### config.mk
export PLATFORM = asap7
export DESIGN_NAME = game_tick_ctrl
export DESIGN_NICKNAME = d
export VERILOG_FILES = /design/src/rtl/game_tick_ctrl.sv
export SDC_FILE = /design/constraint.sdc
export NUM_CORES = 1
export LEC_CHECK = 0
export ABC_AREA = 1
export BUFFER_PORTS_ARGS = -buffer_cell BUFx2_ASAP7_75t_R
export CORE_MARGIN = 0.75
export CORE_UTILIZATION = 50
export CORNER = WC
export DETAILED_ROUTE_END_ITERATION = 8
export GPL_ROUTABILITY_DRIVEN = 0
export PLACE_DENSITY = 0.71
export SLEW_MARGIN = 20
export SYNTH_ARGS = -nofsm -noshare
export SYNTH_HDL_FRONTEND = slang
export SYNTH_SLANG_ARGS = --single-unit
### constraint.sdc
# times in ps, capacitances in fF
create_clock -name clk_in -period 890 [get_ports clk_in]
set_input_delay 178 -clock clk_in [delete_from_list [all_inputs] [get_ports clk_in]]
set_output_delay 178 -clock clk_in [all_outputs]
set_load 2 [all_outputs]
### src/rtl/game_tick_ctrl.sv
// rtl/game_tick_ctrl.sv - pong timing controller: pixel enable, game tick, match sequencing
//
// Ports:
//   clk_in     board clock; every strobe is derived from it
//   reset      synchronous active-high reset
//   start      pulse, begins a match from IDLE
//   pause_tgl  pulse, enters/leaves PAUSE
//   hit        pulse, paddle hit: shortens the tick period in RUN
//   score      pulse, point scored: back to SERVE at base speed
//   pix_en     one-cycle strobe every PIX_DIV cycles
//   game_tick  one-cycle strobe every period cycles, RUN only
//   period     current game-tick period in clk_in cycles
//   state      0=IDLE 1=SERVE 2=RUN 3=PAUSE
//   running    high while state is RUN
module game_tick_ctrl #(
    parameter int PIX_DIV     = 4,
    parameter int BASE_PERIOD = 1666666,
    parameter int MIN_PERIOD  = 416666,
    parameter int STEP        = 104166,
    parameter int SERVE_TICKS = 60,
    parameter int CNT_W       = 21
) (
    input  logic             clk_in,
    input  logic             reset,
    input  logic             start,
    input  logic             pause_tgl,
    input  logic             hit,
    input  logic             score,
    output logic             pix_en,
    output logic             game_tick,
    output logic [CNT_W-1:0] period,
    output logic [1:0]       state,
    output logic             running
);

    typedef enum logic [1:0] {
        S_IDLE  = 2'd0,
        S_SERVE = 2'd1,
        S_RUN   = 2'd2,
        S_PAUSE = 2'd3
    } state_t;

    localparam int PIX_W = (PIX_DIV > 1) ? $clog2(PIX_DIV) : 1;
    localparam int SRV_W = $clog2(SERVE_TICKS + 1);

    localparam logic [CNT_W-1:0] C_BASE     = CNT_W'(BASE_PERIOD);
    localparam logic [CNT_W-1:0] C_MIN      = CNT_W'(MIN_PERIOD);
    localparam logic [CNT_W-1:0] C_STEP     = CNT_W'(STEP);
    localparam logic [CNT_W-1:0] C_ONE      = CNT_W'(1);
    localparam logic [PIX_W-1:0] C_PIX_LAST = PIX_W'(PIX_DIV - 1);
    localparam logic [PIX_W-1:0] C_PIX_ONE  = PIX_W'(1);
    localparam logic [SRV_W-1:0] C_SERVE    = SRV_W'(SERVE_TICKS);
    localparam logic [SRV_W-1:0] C_SRV_ONE  = SRV_W'(1);

    state_t           r_state;
    state_t           r_ret;
    logic [PIX_W-1:0] r_pix_cnt;
    logic [CNT_W-1:0] r_cnt;
    logic [CNT_W-1:0] r_period;
    logic [SRV_W-1:0] r_serve_cnt;
    logic             r_running;

    state_t           w_state_nxt;
    state_t           w_ret_nxt;
    logic [CNT_W-1:0] w_cnt_nxt;
    logic [CNT_W-1:0] w_period_nxt;
    logic [SRV_W-1:0] w_serve_nxt;
    logic             w_tick;
    logic             w_last_serve;
    logic [CNT_W-1:0] w_cnt_step;
    logic [CNT_W-1:0] w_cnt_hold;
    logic [CNT_W-1:0] w_hit_period;

    // >= rather than == so a period shortened below the running count
    // still produces a tick instead of waiting for a counter wrap.
    assign w_tick       = ((r_state == S_SERVE) || (r_state == S_RUN)) &&
                          (r_cnt >= (r_period - C_ONE));
    assign w_last_serve = w_tick && (r_serve_cnt == C_SRV_ONE);
    assign w_cnt_step   = w_tick ? '0 : (r_cnt + C_ONE);
    // On entering PAUSE the count freezes, but a tick fired in that same
    // cycle is consumed so it is not emitted a second time on resume.
    assign w_cnt_hold   = w_tick ? '0 : r_cnt;
    assign w_hit_period = (32'(r_period) < 32'(MIN_PERIOD + STEP)) ? C_MIN
                                                                   : (r_period - C_STEP);

    always_comb begin
        w_state_nxt  = r_state;
        w_ret_nxt    = r_ret;
        w_cnt_nxt    = r_cnt;
        w_period_nxt = r_period;
        w_serve_nxt  = r_serve_cnt;
        case (r_state)
            S_IDLE: begin
                w_cnt_nxt = '0;
                if (start) begin
                    w_state_nxt  = S_SERVE;
                    w_serve_nxt  = C_SERVE;
                    w_period_nxt = C_BASE;
                end
            end
            S_SERVE: begin
                if (w_tick) begin
                    w_serve_nxt = r_serve_cnt - C_SRV_ONE;
                end
                if (pause_tgl) begin
                    w_state_nxt = S_PAUSE;
                    w_ret_nxt   = w_last_serve ? S_RUN : S_SERVE;
                    w_cnt_nxt   = w_cnt_hold;
                end else begin
                    w_cnt_nxt = w_cnt_step;
                    if (w_last_serve) begin
                        w_state_nxt = S_RUN;
                    end
                end
            end
            S_RUN: begin
                if (score) begin
                    w_state_nxt  = S_SERVE;
                    w_period_nxt = C_BASE;
                    w_cnt_nxt    = '0;
                    w_serve_nxt  = C_SERVE;
                end else if (pause_tgl) begin
                    w_state_nxt = S_PAUSE;
                    w_ret_nxt   = S_RUN;
                    w_cnt_nxt   = w_cnt_hold;
                end else begin
                    // A tick in the hit cycle already fired on the old period.
                    w_cnt_nxt = w_cnt_step;
                    if (hit) begin
                        w_period_nxt = w_hit_period;
                    end
                end
            end
            S_PAUSE: begin
                if (pause_tgl) begin
                    w_state_nxt = r_ret;
                end
            end
            default: begin
                w_state_nxt = S_IDLE;
            end
        endcase
    end

    always_ff @(posedge clk_in) begin
        if (reset) begin
            r_state     <= S_IDLE;
            r_ret       <= S_SERVE;
            r_pix_cnt   <= '0;
            r_cnt       <= '0;
            r_period    <= C_BASE;
            r_serve_cnt <= '0;
            r_running   <= 1'b0;
        end else begin
            r_state     <= w_state_nxt;
            r_ret       <= w_ret_nxt;
            r_pix_cnt   <= (r_pix_cnt == C_PIX_LAST) ? '0 : (r_pix_cnt + C_PIX_ONE);
            r_cnt       <= w_cnt_nxt;
            r_period    <= w_period_nxt;
            r_serve_cnt <= w_serve_nxt;
            r_running   <= (w_state_nxt == S_RUN);
        end
    end

    // Strobes are masked while reset is held so nothing fires in the reset cycle.
    assign pix_en    = !reset && (r_pix_cnt == C_PIX_LAST);
    assign game_tick = !reset && w_tick && (r_state == S_RUN);
    assign period    = r_period;
    assign state     = r_state;
    assign running   = r_running;

endmodule

# Word level (Yosys, flattened, before mapping)
# Index checks and enable logic that the tools add are counted.
[classes]
n_reduce_logical = 15
addsub = 5
muxes = 27
magnitude_cmp = 2
eq_ne = 14
[ops]
columns = ["operator", "n"]
rows = [
  ["21-bit 2-to-1 mux", 9],
  ["21-bit case mux with 3 select lines", 1],
  ["21-bit case mux with 2 select lines", 1],
  ["21-bit by 1-bit adder with 21-bit output, second input constant", 1],
  ["21-bit greater-or-equal comparator", 1],
  ["21-bit by 19-bit less-than comparator with 1-bit output, second input constant", 1],
  ["21-bit by 1-bit subtractor with 21-bit output, second input constant", 1],
  ["21-bit by 17-bit subtractor with 21-bit output, second input constant", 1],
  ["2-bit 2-to-1 mux", 10],
  ["6-bit 2-to-1 mux", 3],
  ["6-bit case mux with 3 select lines", 1],
  ["2-bit inequality test, second input constant", 6],
  ["4-bit AND reduction", 3],
  ["2-bit == test, second input constant", 4],
  ["2-bit case mux with 4 select lines", 1],
  ["6-bit by 1-bit == test with 1-bit output, second input constant", 1],
  ["3-bit inequality test, second input constant", 2],
  ["6-bit by 1-bit subtractor with 6-bit output, second input constant", 1],
  ["1-bit logical AND", 5],
  ["2-bit case mux with 2 select lines", 1],
  ["2-bit nonzero test", 2],
  ["3-bit nonzero test", 1],
  ["2-bit by 1-bit adder with 2-bit output, second input constant", 1],
  ["2-bit by 1-bit == test with 1-bit output, second input constant", 1],
  ["4 further kinds", 4],
]
[totals]
reg_bits = 55
output_inout_bits = 26
word_cells = 70

# Depth between registers and ports, before layout
# Gate-level depths: netlist of run 1.
[depth]
ltp_word = 8
ltp_mapped = 18
mapped_depth_nobuf = 17

# Worst setup path before layout of run 1
# No wires, ideal clock.
[synth_path]
path_type = "register to output"
startpoint = "register r_period[8] (netlist: period[8])"
endpoint = "output port game_tick"
arrival_time_ps = 539.4
t_required_ps = 712.0
setup_slack_ps = 172.6
stages_incl_launch_ff = 15
path_buffers = 0
path_cell_list = "DFFHQNx1 -> NAND2x2 -> NOR2x1 -> NAND3x2 -> NOR2x2 -> AOI21x1 -> INVx2 -> AOI21x1 -> INVx1 -> AOI21x1 -> NAND2x1 -> OAI21x1 -> INVx2 -> NAND2x2 -> AND3x1"
[synth_via]
elab_chain_len = 5
[synth_lines]
columns = ["item", "line", "text"]
rows = [
  ["start: declaration", "59", "logic [CNT_W-1:0] r_period;"],
  ["start signal: assignment", "159", "r_period <= w_period_nxt;"],
  ["21-bit by 1-bit subtractor with 21-bit output", "77", "(r_cnt >= (r_period - C_ONE));"],
  ["21-bit greater-or-equal comparator", "77", ""],
  ["1-bit logical AND", "76", "assign w_tick = ((r_state == S_SERVE) || (r_state == S_RUN)) &&"],
  ["1-bit logical AND (2 in a row)", "167", "assign game_tick = !reset && w_tick && (r_state == S_RUN);"],
  ["end: declaration", "30", "output logic game_tick,"],
]
# No other way between the ends.

# Worst setup path in the final report of run 1
[layout_path]
startpoint = "register r_period[10] (netlist: period[10])"
endpoint = "output port game_tick"
# The elaborated chain is that of the path after synthesis.

==> results of run 1 <==
==> sequential cells by signal (all words and copies together) (netlist names) <==
name / cells
period: 20
running: 1
r_ret: 2
r_pix_cnt: 2
r_cnt: 21
state: 2
r_serve_cnt: 6
==> power groups by stage <==
stage | clock (mW) | sequential [mW] | combinational, mW
floorplan | 0 | 0.0648 | 0.0362
global route | 0.0479 | 0.0636 | 0.0419
global placement | 0 | 0.0660 | 0.0380
finish | 0.0459 | 0.0633 | 0.0400
detailed placement | 0 | 0.0660 | 0.0383
CTS | 0.0464 | 0.0636 | 0.0385
==> worst max-delay path: cells and delay by family (launching register included) <==
kind	cells	cell delay, ps
AND/OR/NAND/NOR	7	228
flip-flops	1	130
AO/OA/AOI/OAI	4	122
buffers and inverters	4	112
==> metal layers <==
| layer | routed length [um] | track usage, % |
|---|---|---|
| M7 | 0 | 0 |
| M6 | 0 | 0 |
| M5 | 20 | 1.73 |
| M4 | 110 | 2.65 |
| M3 | 693 | 19.6 |
| M2 | 535 | 21.7 |
==> synthesized netlist by cell type, types with 2 or more instances <==
master | n | area, um2
OR3x1_ASAP7_75t_R | 13 | 1.14
NOR2x1_ASAP7_75t_R | 60 | 5.25
AND2x2_ASAP7_75t_R | 22 | 1.92
NAND2x2_ASAP7_75t_R | 13 | 1.90
BUFx6f_ASAP7_75t_R | 6 | 0.875
BUFx4f_ASAP7_75t_R | 2 | 0.233
AND3x1_ASAP7_75t_R | 19 | 1.66
NOR2x2_ASAP7_75t_R | 14 | 2.04
BUFx3_ASAP7_75t_R | 2 | 0.175
BUFx2_ASAP7_75t_R | 11 | 0.802
OR4x1_ASAP7_75t_R | 3 | 0.306
AO221x1_ASAP7_75t_R | 7 | 1.02
AND2x4_ASAP7_75t_R | 2 | 0.292
XOR2x2_ASAP7_75t_R | 23 | 3.69
MAJx2_ASAP7_75t_R | 2 | 0.262
INVx1_ASAP7_75t_R | 86 | 3.76
AOI21x1_ASAP7_75t_R | 34 | 3.97
AND4x1_ASAP7_75t_R | 5 | 0.510
NOR3x1_ASAP7_75t_R | 3 | 0.481
XOR2x1_ASAP7_75t_R | 4 | 0.700
AND5x1_ASAP7_75t_R | 3 | 0.350
NAND3x1_ASAP7_75t_R | 18 | 2.89
NAND2x1_ASAP7_75t_R | 63 | 5.51
OA21x2_ASAP7_75t_R | 12 | 1.22
OR2x2_ASAP7_75t_R | 2 | 0.175
OAI21x1_ASAP7_75t_R | 34 | 3.97
AO21x1_ASAP7_75t_R | 36 | 3.15
DFFHQNx1_ASAP7_75t_R | 54 | 15.7
AOI211x1_ASAP7_75t_R | 14 | 2.45
AND3x2_ASAP7_75t_R | 2 | 0.204
INVx2_ASAP7_75t_R | 15 | 0.875
==> metrics by stage <==
stage | TNS, ps | area [um2] | util [%] | std cells
floorplan | 0 | 69.0 | - | 595
global placement | 0 | 71.5 | 52.6 | 691
detailed placement | 0 | 71.5 | 52.6 | 691
CTS | 0 | 73.1 | 53.7 | 701
global route | -2.81 | 75.6 | 55.6 | 733
finish | 0 | 75.6 | 55.6 | 733
==> path summary, 6_finish.rpt <==
kind                  endpoint  slack, ps
setup / recovery     game_tick         26
hold / removal    r_pix_cnt[1]         78
setup reg to reg     r_cnt[10]        203
hold reg to reg   r_pix_cnt[1]         78
==> logic make-up after synthesis <==
| kind of cell | count (synthesis) | synth area share (%) |
|---|---|---|
| xor+xnor | 27 | 6.36 |
| buf+inv | 125 | 10.4 |
| simple gates | 245 | 36.4 |
| flops | 54 | 22.8 |
| compound gates | 141 | 23.6 |
| other cells | 1 | 0.0634 |
| fa+ha+maj | 2 | 0.380 |
==> final cells by class <==
type	count	area share (%)
multi-input cells	415	60.9
clock inverters	1	0.0964
inverters	102	6.23
repair buffers	67	6.65
tie cells	1	0.0578
flip-flops and latches	54	20.9
well taps	86	3.32
clock buffers	7	1.83
==> repair_timing <==
| action | CTS | global route |
|---|---|---|
| setup buffers | 2 | 30 |
| resized for setup | 0 | 4 |
| endpoints found under the setup margin | 1 | 1 |
| hold buffers | 0 | 0 |
| pin swaps | 0 | 6 |
==> summary.md, run 1 <==
| Metric | Value |
|---|---|
| Result of the run | finished, final reports clean |
| Number of distinct library cells after synthesis | 42 |
| Peak Freq | 1.16 GHz |
| Number of vias per cell after detailed routing | 6.79 |
| Number of antenna-violating nets in the routed design | 0 |
| Leakage | 962 nW |
| Multi-input logic area | 46.1 um2 |
| Min-Delay Startpoint | r_pix_cnt[0] |
| Maximum number of buffers from clock root to sink | 2 |
| Critical-path cell list | NAND2x1 -> NOR2x1 -> NAND3x2 -> NOR2x2 -> AOI21x1 -> INVx2 -> AOI21x1 -> INVx1 -> AOI21x1 -> NAND2x1 -> OAI21x1 -> INVx2 -> NAND2x2 -> AND3x1 -> BUFx2 |
| Total nets after synthesis | 601 |
| Worst path arrival time | 686 ps |
| Clock power share | 30.8% |
| Avg WL per Cell | 1.85 um |
| Internal Power | 0.102 mW |
| Cell row count | 43 |
| Peak fanout along the critical path | 6 |
| Synthesized netlist cell count | 595 |
| Largest voltage drop on the vdd net | 1.04 mV |
| Flip-flop and latch area | 15.8 um2 |
| Combinational share of power | 26.8% |
| Power consumption | 0.149 mW |
| Transition at the pin with the smallest max-transition slack | 207 ps |
| Initial cell density of the core | 50.7% |
| Switching fraction of total power | 31.1% |
| Worst path max stage delay | 130 ps |
| Reg2Reg Depth | 14 |
| Startpoint of the lowest-slack register-to-register path | period[10] |
| CP Capture Type | output port |
| Number of violations of the max-capacitance limit | 0 |
| 1st-pass router iterations | 3 |
| Headroom to the max-slew limit | 35.3% |
| Leading cell types in the layout, fill and taps excluded | 86 x INVx1_ASAP7_75t_R, 65 x BUFx2_ASAP7_75t_R, 63 x NAND2x1_ASAP7_75t_R |
| Slew Limit Fails | 0 |
| Total inserted antenna cells | 0 |
| Nets | 652 |
| H-tree depth reported by CTS | 2 |
| Element type at the critical path start | flop |
| Power density relative to cell area | 1970 nW/um2 |
| TritonCTS clock tree | done |
| Hold crit path type | flop to flop |
| Power spent charging and discharging nets | 0.0464 mW |
| Cell seen most often among critical-path stages | AOI21x1_ASAP7_75t_R |
| Share of final-layout standard cells stronger than drive strength 1 | 29.7% |
| DR DRC count | 0 |
| Sinks on Clock Net | 54 |
| Flip-flop and latch count after synthesis | 54 |
| Commonest non-fill, non-tap cell in the layout | INVx1_ASAP7_75t_R |
| Post-layout minimum cycle time | 864 ps |
| Clock root cell | BUFx4_ASAP7_75t_R |
| Sequential element share of the synthesized area | 22.8% |
| Share of power burned in registers | 42.4% |
| Maximum number of pins on one net before global-route repair | 32 |
| Cell with the biggest individual delay on the critical path | DFFHQNx2_ASAP7_75t_R |
| Post-synth ARST share | 0% |
| Overflow after GRT | 0 |
| Syn Area/Cell | 0.116 um2 |
| Req. time, crit path | 712 ps |
| Global-route wire length before repair | 2160 um |
| Die Ht | 13.3 um |
| Growth of design area from synthesis to finish | 9.57% |
| Placed wire-length estimate | 1060 um |
| Die Footprint | 176 um2 |
| Total number of vias | 4974 |
| Class of the most critical setup path | flop to output port |
| Finish-stage setup viols | 0 |
| Syn Std Cell Area | 69.0 um2 |
| WHS | 78.4 ps |
| Core Area | 136 um2 |
| Number of top-level pins | 32 |
| Clock slew seen by the registers of the worst setup and hold paths | 49 ps |
| Synthesis warning total | 1 |
| Drt initial violations | 52 |
| Width of the die | 13.3 um |
| Depth of the worst hold-timing path | 1 |
| Total Routed Length | 1360 um |
| Via count of the first global-routing pass | 4540 |
| Cts bufs inserted | 5 |
| Port buffer count | 30 |
| Final WS setup | 26.3 ps |
| Hold Violations, Final | 0 |
| Critical path origin | period[10] |
| Number of fillers in the final layout | 722 |
| Post-route clock period utilization | 97.0% |
| Leading register cell type out of synthesis | DFFHQNx1_ASAP7_75t_R |
| Dpl ws | 106 ps |
| Overall global routing resource usage | 9.45% |
| Clock latency of the later-clocked register in the worst-skew pair | 90 ps |
| Maximum clock skew at final layout | 6.87 ps |
No activity file was read; power rests on OpenSTA's default activity.
==> run 2, diff against run 1 <==
Settings changed: BUFFER_PORTS_ARGS -buffer_cell BUFx2_ASAP7_75t_R to not set, DONT_BUFFER_PORTS set to 1, PLACE_DENSITY 0.71 to 0.69.
==> summary.md, run 2 (synthesis gave the netlist of run 1 again) <==
| Metric | Value |
|---|---|
| Transition at the pin with the smallest max-transition slack | 207 ps (-0.0138 ps) |
| Share of power burned in registers | 46.3% (+3.9 points) |
| Switching fraction of total power | 32.1% (+1.0 points) |
| Hold Violations, Final | 0 (unchanged) |
| Die Footprint | 176 um2 (unchanged) |
| Depth of the worst hold-timing path | 1 (unchanged) |
| Max FFs per register | 21 (unchanged) |
| Cell row count | 43 (unchanged) |
| Total inserted antenna cells | 0 (unchanged) |
| Class of the most critical setup path | flop to output port |
| Finished Cell Area | 71.6 um2 (-5.3%) |
| Peak fanout along the critical path | 5 (-1) |
| Critical path origin | period[14] |
| Clock power share | 27.1% (-3.7 points) |
| Die Ht | 13.3 um (unchanged) |
| Number of antenna-violating nets in the routed design | 0 (unchanged) |
| H-tree depth reported by CTS | 2 (unchanged) |
| Headroom to the max-slew limit | 35.3% (about the same) |
| Slew Limit Fails | 0 (unchanged) |
| Maximum number of buffers from clock root to sink | 2 (unchanged) |
| Power spent charging and discharging nets | 0.0439 mW (-5.3%) |
| Via count of the first global-routing pass | 4477 (-1.4%) |
| Growth of design area from synthesis to finish | 3.78% |
| Drt initial violations | 115 (+120%) |
| Finish-stage setup viols | 0 (unchanged) |
| Placed wire-length estimate | 1060 um (about the same) |
| Cts bufs inserted | 5 (unchanged) |
| Startpoint of the lowest-slack register-to-register path | state[1] |
| Commonest non-fill, non-tap cell in the layout | INVx1_ASAP7_75t_R |
| CP Capture Type | output port |
| Hold EP | r_cnt[18] |
| Maximum number of pins on one net before global-route repair | 39 (+22%) |
| DR DRC count | 0 (unchanged) |
| Clock root cell | BUFx4_ASAP7_75t_R |
| Width of the die | 13.3 um (unchanged) |
| Placed cell area | 69.2 um2 (-3.3%) |
| Post-CTS Hold Fix Bufs | 0 (unchanged) |
| Internal Power | 0.0922 mW (-9.6%) |
| Maximum clock skew at final layout | 7.33 ps (+0.456 ps) |
| Reg2Reg Depth | 10 (-4) |
| Avg WL per Cell | 1.95 um (+5.0%) |
| Element type at the critical path start | flop |
| Number of vias per cell after detailed routing | 6.99 (+3.0%) |
| Power consumption | 0.137 mW (-8.3%) |
| Result of the run | finished, final reports clean |
| Power density relative to cell area | 1910 nW/um2 (-3.2%) |
| Clock latency of the later-clocked register in the worst-skew pair | 89 ps (about the same) |
| Clock slew seen by the registers of the worst setup and hold paths | 47 ps (-2 ps) |
| Largest voltage drop on the vdd net | 0.846 mV (-19%) |
| Global-route wire length before repair | 2170 um (+0.42%) |
| WHS | 77.4 ps (-1.05 ps) |
| Overflow after GRT | 0 (unchanged) |
| Combinational share of power | 26.6% (-0.2 points) |
| Initial cell density of the core | 50.7% (unchanged) |
| Post-layout minimum cycle time | 858 ps (-5.39 ps) |
| Total Routed Length | 1330 um (-1.8%) |
| Share of final-layout standard cells stronger than drive strength 1 | 24.0% (-5.6 points) |
| TritonCTS clock tree | done |
| Overall global routing resource usage | 9.52% (+0.073 points) |
| Leakage | 873 nW (-9.3%) |
| Number of violations of the max-capacitance limit | 0 (unchanged) |
| Sinks on Clock Net | 54 (unchanged) |
| Hold crit path type | primary input to flop |
| Worst path arrival time | 680 ps (-5 ps) |
| Number of top-level pins | 32 (unchanged) |
| Nets | 604 (-7.4%) |
| Core Area | 136 um2 (unchanged) |
| Endpoint of the lowest-slack register-to-register path | period[15] |
| Largest reg by FF count | r_cnt |
| Total number of vias | 4786 (-3.8%) |
| Leading cell types in the layout, fill and taps excluded | 86 x INVx1_ASAP7_75t_R, 63 x NAND2x1_ASAP7_75t_R, 60 x NOR2x1_ASAP7_75t_R |
| 1st-pass router iterations | 4 (+1) |
| Req. time, crit path | 712 ps (about the same) |
| Setup slack of the most critical reg-to-reg path | 151 ps (-51 ps) |
| Port buffer count | 0 (-100%) |
| Utilization after layout | 52.7% (-2.9 points) |
| Peak Freq | 1.17 GHz (+0.63%) |
| Post-route clock period utilization | 96.4% (-0.61 points) |
| Min-Delay Startpoint | reset |
==> run 2: worst max-delay path, cell delays in order, from the launching register on <==
cell,delay (ps)
DFFHQNx1_ASAP7_75t_R,121
NAND2x2_ASAP7_75t_R,47
NOR2x2_ASAP7_75t_R,33
AND2x4_ASAP7_75t_R,40
INVx3_ASAP7_75t_R,15
NOR2x2_ASAP7_75t_R,24
AOI21x1_ASAP7_75t_R,35
INVx2_ASAP7_75t_R,29
AOI21x1_ASAP7_75t_R,28
INVx1_ASAP7_75t_R,20
AOI21x1_ASAP7_75t_R,28
NAND2x1_ASAP7_75t_R,21
OAI21x1_ASAP7_75t_R,38
INVx2_ASAP7_75t_R,32
NAND2x2_ASAP7_75t_R,26
AND3x1_ASAP7_75t_R,51
==> run 2: repair_timing <==
action / in CTS / in global routing
endpoints found under the setup margin: 0 / 1
setup buffers: 0 / 18
resized for setup: 0 / 4
==> run 2: how the worst max path moves through the flow <==
stage,to,slack [ps],cells after the start
2_1_floorplan,game_tick,173,14
4_1_cts,game_tick,20,15
3_5_place_dp,game_tick,126,14
3_3_place_gp,game_tick,139,14
5_1_grt,game_tick,-0.09,14
6_report,game_tick,32,15
==> run 2: layout make-up <==
type                    instances  area (um2)
repair buffers                 19        1.40
clock buffers                   7        1.02
flip-flops and latches         54        15.8
well taps                      86        2.51
fillers                       722        64.4
tie cells                       1      0.0437
clock inverters                 1      0.0729
inverters                     102        4.71
multi-input cells             415        46.1
==> run 2: layer usage <==
layer  vias up  global-route usage, %  wire length, um
M3         229                   20.0              679
M2        2617                   21.4              502
M1        1918                      -                -
M5           0                   2.40               30
M7           -                      0                0
M6           0                      0                0
M4          22                   2.31              121
==> run 2: power groups by stage <==
| stage | clock network, mW | logic (mW) | registers [mW] |
|---|---|---|---|
| floorplan | 0 | 0.0362 | 0.0648 |
| global placement | 0 | 0.0350 | 0.0660 |
| detailed placement | 0 | 0.0354 | 0.0660 |
| CTS | 0.0376 | 0.0355 | 0.0636 |
| global route | 0.0391 | 0.0382 | 0.0637 |
| finish | 0.0371 | 0.0365 | 0.0634 |
==> run 2: through the flow <==
step | TNS, ps | std cells | setup slack [ps]
after detailed placement | 0 | 659 | 126
final | 0 | 685 | 31.7
after floorplan | 0 | 595 | 173
after global routing | -0.0935 | 685 | -0.0935
after CTS | 0 | 667 | 20.3
after global placement | 0 | 659 | 139
==> run 3, diff against run 2 <==
Settings changed: CORE_UTILIZATION 50 to 45, PLACE_DENSITY 0.69 to 0.63, REMOVE_ABC_BUFFERS set to 1.
==> summary.md, run 3 (synthesis gave the netlist of run 1 again) <==
| Metric | Value |
|---|---|
| Leading cell types in the layout, fill and taps excluded | 86 x INVx1_ASAP7_75t_R, 63 x NAND2x1_ASAP7_75t_R, 60 x NOR2x1_ASAP7_75t_R |
| Avg WL per Cell | 1.97 um (+1.4%) |
| Share of power burned in registers | 49.4% (+3.1 points) |
| Global-route wire length before repair | 2160 um (-0.18%) |
| Maximum clock skew at final layout | 6.39 ps (-0.939 ps) |
| Internal Power | 0.0845 mW (-8.4%) |
| Critical-path cell list | NAND2x2 -> NOR2x2 -> NAND3x2 -> NOR2x2 -> AOI21x1 -> INVx2 -> AOI21x1 -> INVx1 -> AOI21x1 -> NAND2x1 -> OAI21x1 -> INVx2 -> NAND2x2 -> AND3x1 |
| H-tree depth reported by CTS | 2 (unchanged) |
| Cell row count | 45 (+4.7%) |
| Endpoint of the lowest-slack register-to-register path | period[15] |
| Setup slack of the most critical reg-to-reg path | 141 ps (-10 ps) |
| Switching fraction of total power | 33.5% (+1.5 points) |
| Transition at the pin with the smallest max-transition slack | 204 ps (-2.94 ps) |
| Number of fillers in the final layout | 825 (+14%) |
| Overall global routing resource usage | 8.74% (-0.78 points) |
| Req. time, crit path | 712 ps (about the same) |
| Crit path buf inv count | 3 (-1) |
| Initial cell density of the core | 45.9% (-4.8 points) |
| Clock latency of the later-clocked register in the worst-skew pair | 88 ps (about the same) |
| Post-CTS Hold Fix Bufs | 0 (unchanged) |
| Total Routed Length | 1360 um (+1.8%) |
| Worst path max stage delay | 109 ps (-12 ps) |
| Number of antenna-violating nets in the routed design | 0 (unchanged) |
| Slew Limit Fails | 0 (unchanged) |
| Total number of vias | 4815 (+0.61%) |
| Combinational share of power | 28.5% (+1.9 points) |
| Die Ht | 13.9 um (+4.8%) |
| Max FFs per register | 21 (unchanged) |
| Cell seen most often among critical-path stages | AOI21x1_ASAP7_75t_R |
| Maximum number of buffers from clock root to sink | 2 (unchanged) |
| 1st-pass router iterations | 3 (-1) |
| Unrepaired setup endpoints after global routing | no |
| Drt initial violations | 78 (-32%) |
| Commonest non-fill, non-tap cell in the layout | INVx1_ASAP7_75t_R |
| Width of the die | 13.9 um (+4.8%) |
| Worst path arrival time | 678 ps (-2 ps) |
| Utilization after layout | 47.5% (-5.2 points) |
| Post-layout minimum cycle time | 856 ps (-1.80 ps) |
| WHS | 72.2 ps (-5.17 ps) |
| Headroom to the max-slew limit | 36.2% (+0.92 points) |
| Clock root cell | BUFx4_ASAP7_75t_R |
| Finish-stage setup viols | 0 (unchanged) |
| Die Footprint | 193 um2 (+9.8%) |
| Leakage | 865 nW (-0.88%) |
| Power density relative to cell area | 1800 nW/um2 (-5.9%) |
| Min-Delay Startpoint | reset |
| Total inserted antenna cells | 0 (unchanged) |
| CP Capture Type | output port |
| Largest reg by FF count | r_cnt |
| Element type at the critical path start | flop |
| Clock slew seen by the registers of the worst setup and hold paths | 45 ps (-2 ps) |
| Number of violations of the max-capacitance limit | 0 (unchanged) |
| Class of the most critical setup path | flop to output port |
| Number of top-level pins | 32 (unchanged) |
| Core Area | 150 um2 (+10%) |
| Overflow after GRT | 0 (unchanged) |
| Largest voltage drop on the vdd net | 0.612 mV (-28%) |
| Sinks on Clock Net | 54 (unchanged) |
| Critical path's top delay family | simple AND/OR/NAND/NOR gates |
| Nets | 603 (-0.17%) |
| Via count of the first global-routing pass | 4492 (+0.34%) |
| Peak fanout along the critical path | 5 (unchanged) |
| Power spent charging and discharging nets | 0.0430 mW (-2.0%) |
| Port buffer count | 0 (unchanged) |
| Depth of the worst hold-timing path | 1 (unchanged) |
| TritonCTS clock tree | done |
| Number of vias per cell after detailed routing | 7.00 (+0.17%) |
| Clock power share | 22.0% (-5.1 points) |
| Hold Violations, Final | 0 (unchanged) |
| Post-route clock period utilization | 96.2% (-0.20 points) |
| Cell with the biggest individual delay on the critical path | DFFHQNx1_ASAP7_75t_R |
| Cts bufs inserted | 5 (unchanged) |
| Startpoint of the lowest-slack register-to-register path | state[1] |
| Share of final-layout standard cells stronger than drive strength 1 | 23.9% (-0.13 points) |
| Maximum number of pins on one net before global-route repair | 39 (unchanged) |
| Placed wire-length estimate | 1080 um (+1.8%) |
| Setup TNS | 0 ps (unchanged) |
| Result of the run | finished, final reports clean |
| Hold EP | r_serve_cnt[3] |
| Reg2Reg Depth | 10 (unchanged) |
| Growth of design area from synthesis to finish | 3.40% |
| Hold crit path type | primary input to flop |
| DR DRC count | 0 (unchanged) |
| Peak Freq | 1.17 GHz (+0.21%) |
-- run 3: changes by cell type in the layout (fill, tap and decap cells not counted) --
cell                previous run  this run
BUFx6f_ASAP7_75t_R             0         1
BUFx3_ASAP7_75t_R              1         0
BUFx24_ASAP7_75t_R             1         0
-- run 3: per-stage QoR --
step	area (um2)	total power [mW]	std cells	setup slack [ps]
after floorplan	66.6	0.0973	572	170
after CTS	70.0	0.128	671	18.8
after detailed placement	69.3	0.102	663	125
final	71.4	0.128	688	33.5
after global routing	71.4	0.133	688	0.202
after global placement	69.3	0.101	663	135
-- run 3: repair_timing --
| action | in CTS | in global routing |
|---|---|---|
| endpoints found under the setup margin | 0 | 1 |
| setup buffers | 0 | 17 |
| gates resized for setup | 0 | 4 |
-- run 3: final cells by class --
cell class,count,area [um2],area share (%)
Tap cell,90,2.62,3.68
Clock buffer,7,0.656,0.919
Multi-Input combinational cell,415,46.1,64.6
Sequential cell,54,15.8,22.1
Timing Repair Buffer,18,1.39,1.94
Clock inverter,1,0.0729,0.102
Tie cell,1,0.0437,0.0613
Inverter,102,4.71,6.60
-- run 3: power by group through the flow --
stage	clock network, mW	registers, mW	logic [mW]
floorplan	0	0.0656	0.0317
global placement	0	0.0661	0.0350
detailed placement	0	0.0661	0.0354
CTS	0.0289	0.0637	0.0355
global route	0.0307	0.0636	0.0384
finish	0.0283	0.0634	0.0366
-- run 3: worst max path at each step --
stage	start	end	slack, ps	depth (start not counted)
finish	period[1]	game_tick	34	14
global route	period[10]	game_tick	0.2	14
CTS	period[8]	game_tick	19	14
detailed placement	period[8]	game_tick	125	14
global placement	period[5]	game_tick	135	14
floorplan	period[8]	game_tick	170	14
-- run 3: worst reg2reg max path, stage delays in order (launching register included) --
cell and delay, ps:
DFFHQNx1_ASAP7_75t_R 108, INVx1_ASAP7_75t_R 60, AND3x1_ASAP7_75t_R 88, INVx1_ASAP7_75t_R 59, AO21x1_ASAP7_75t_R 45, OA211x2_ASAP7_75t_R 86
INVx1_ASAP7_75t_R 120, NOR2x1_ASAP7_75t_R 80, OA21x2_ASAP7_75t_R 46, AO21x1_ASAP7_75t_R 33, AND3x1_ASAP7_75t_R 24
-- run 3: metal layers --
metal	GRT usage, %	vias to the layer above	routed length (um)
M2	19.5	2686	531
M4	2.95	21	115
M3	18.3	193	690
M6	0	0	0
M5	1.51	0	21
M1	-	1915	-
M7	0	-	0
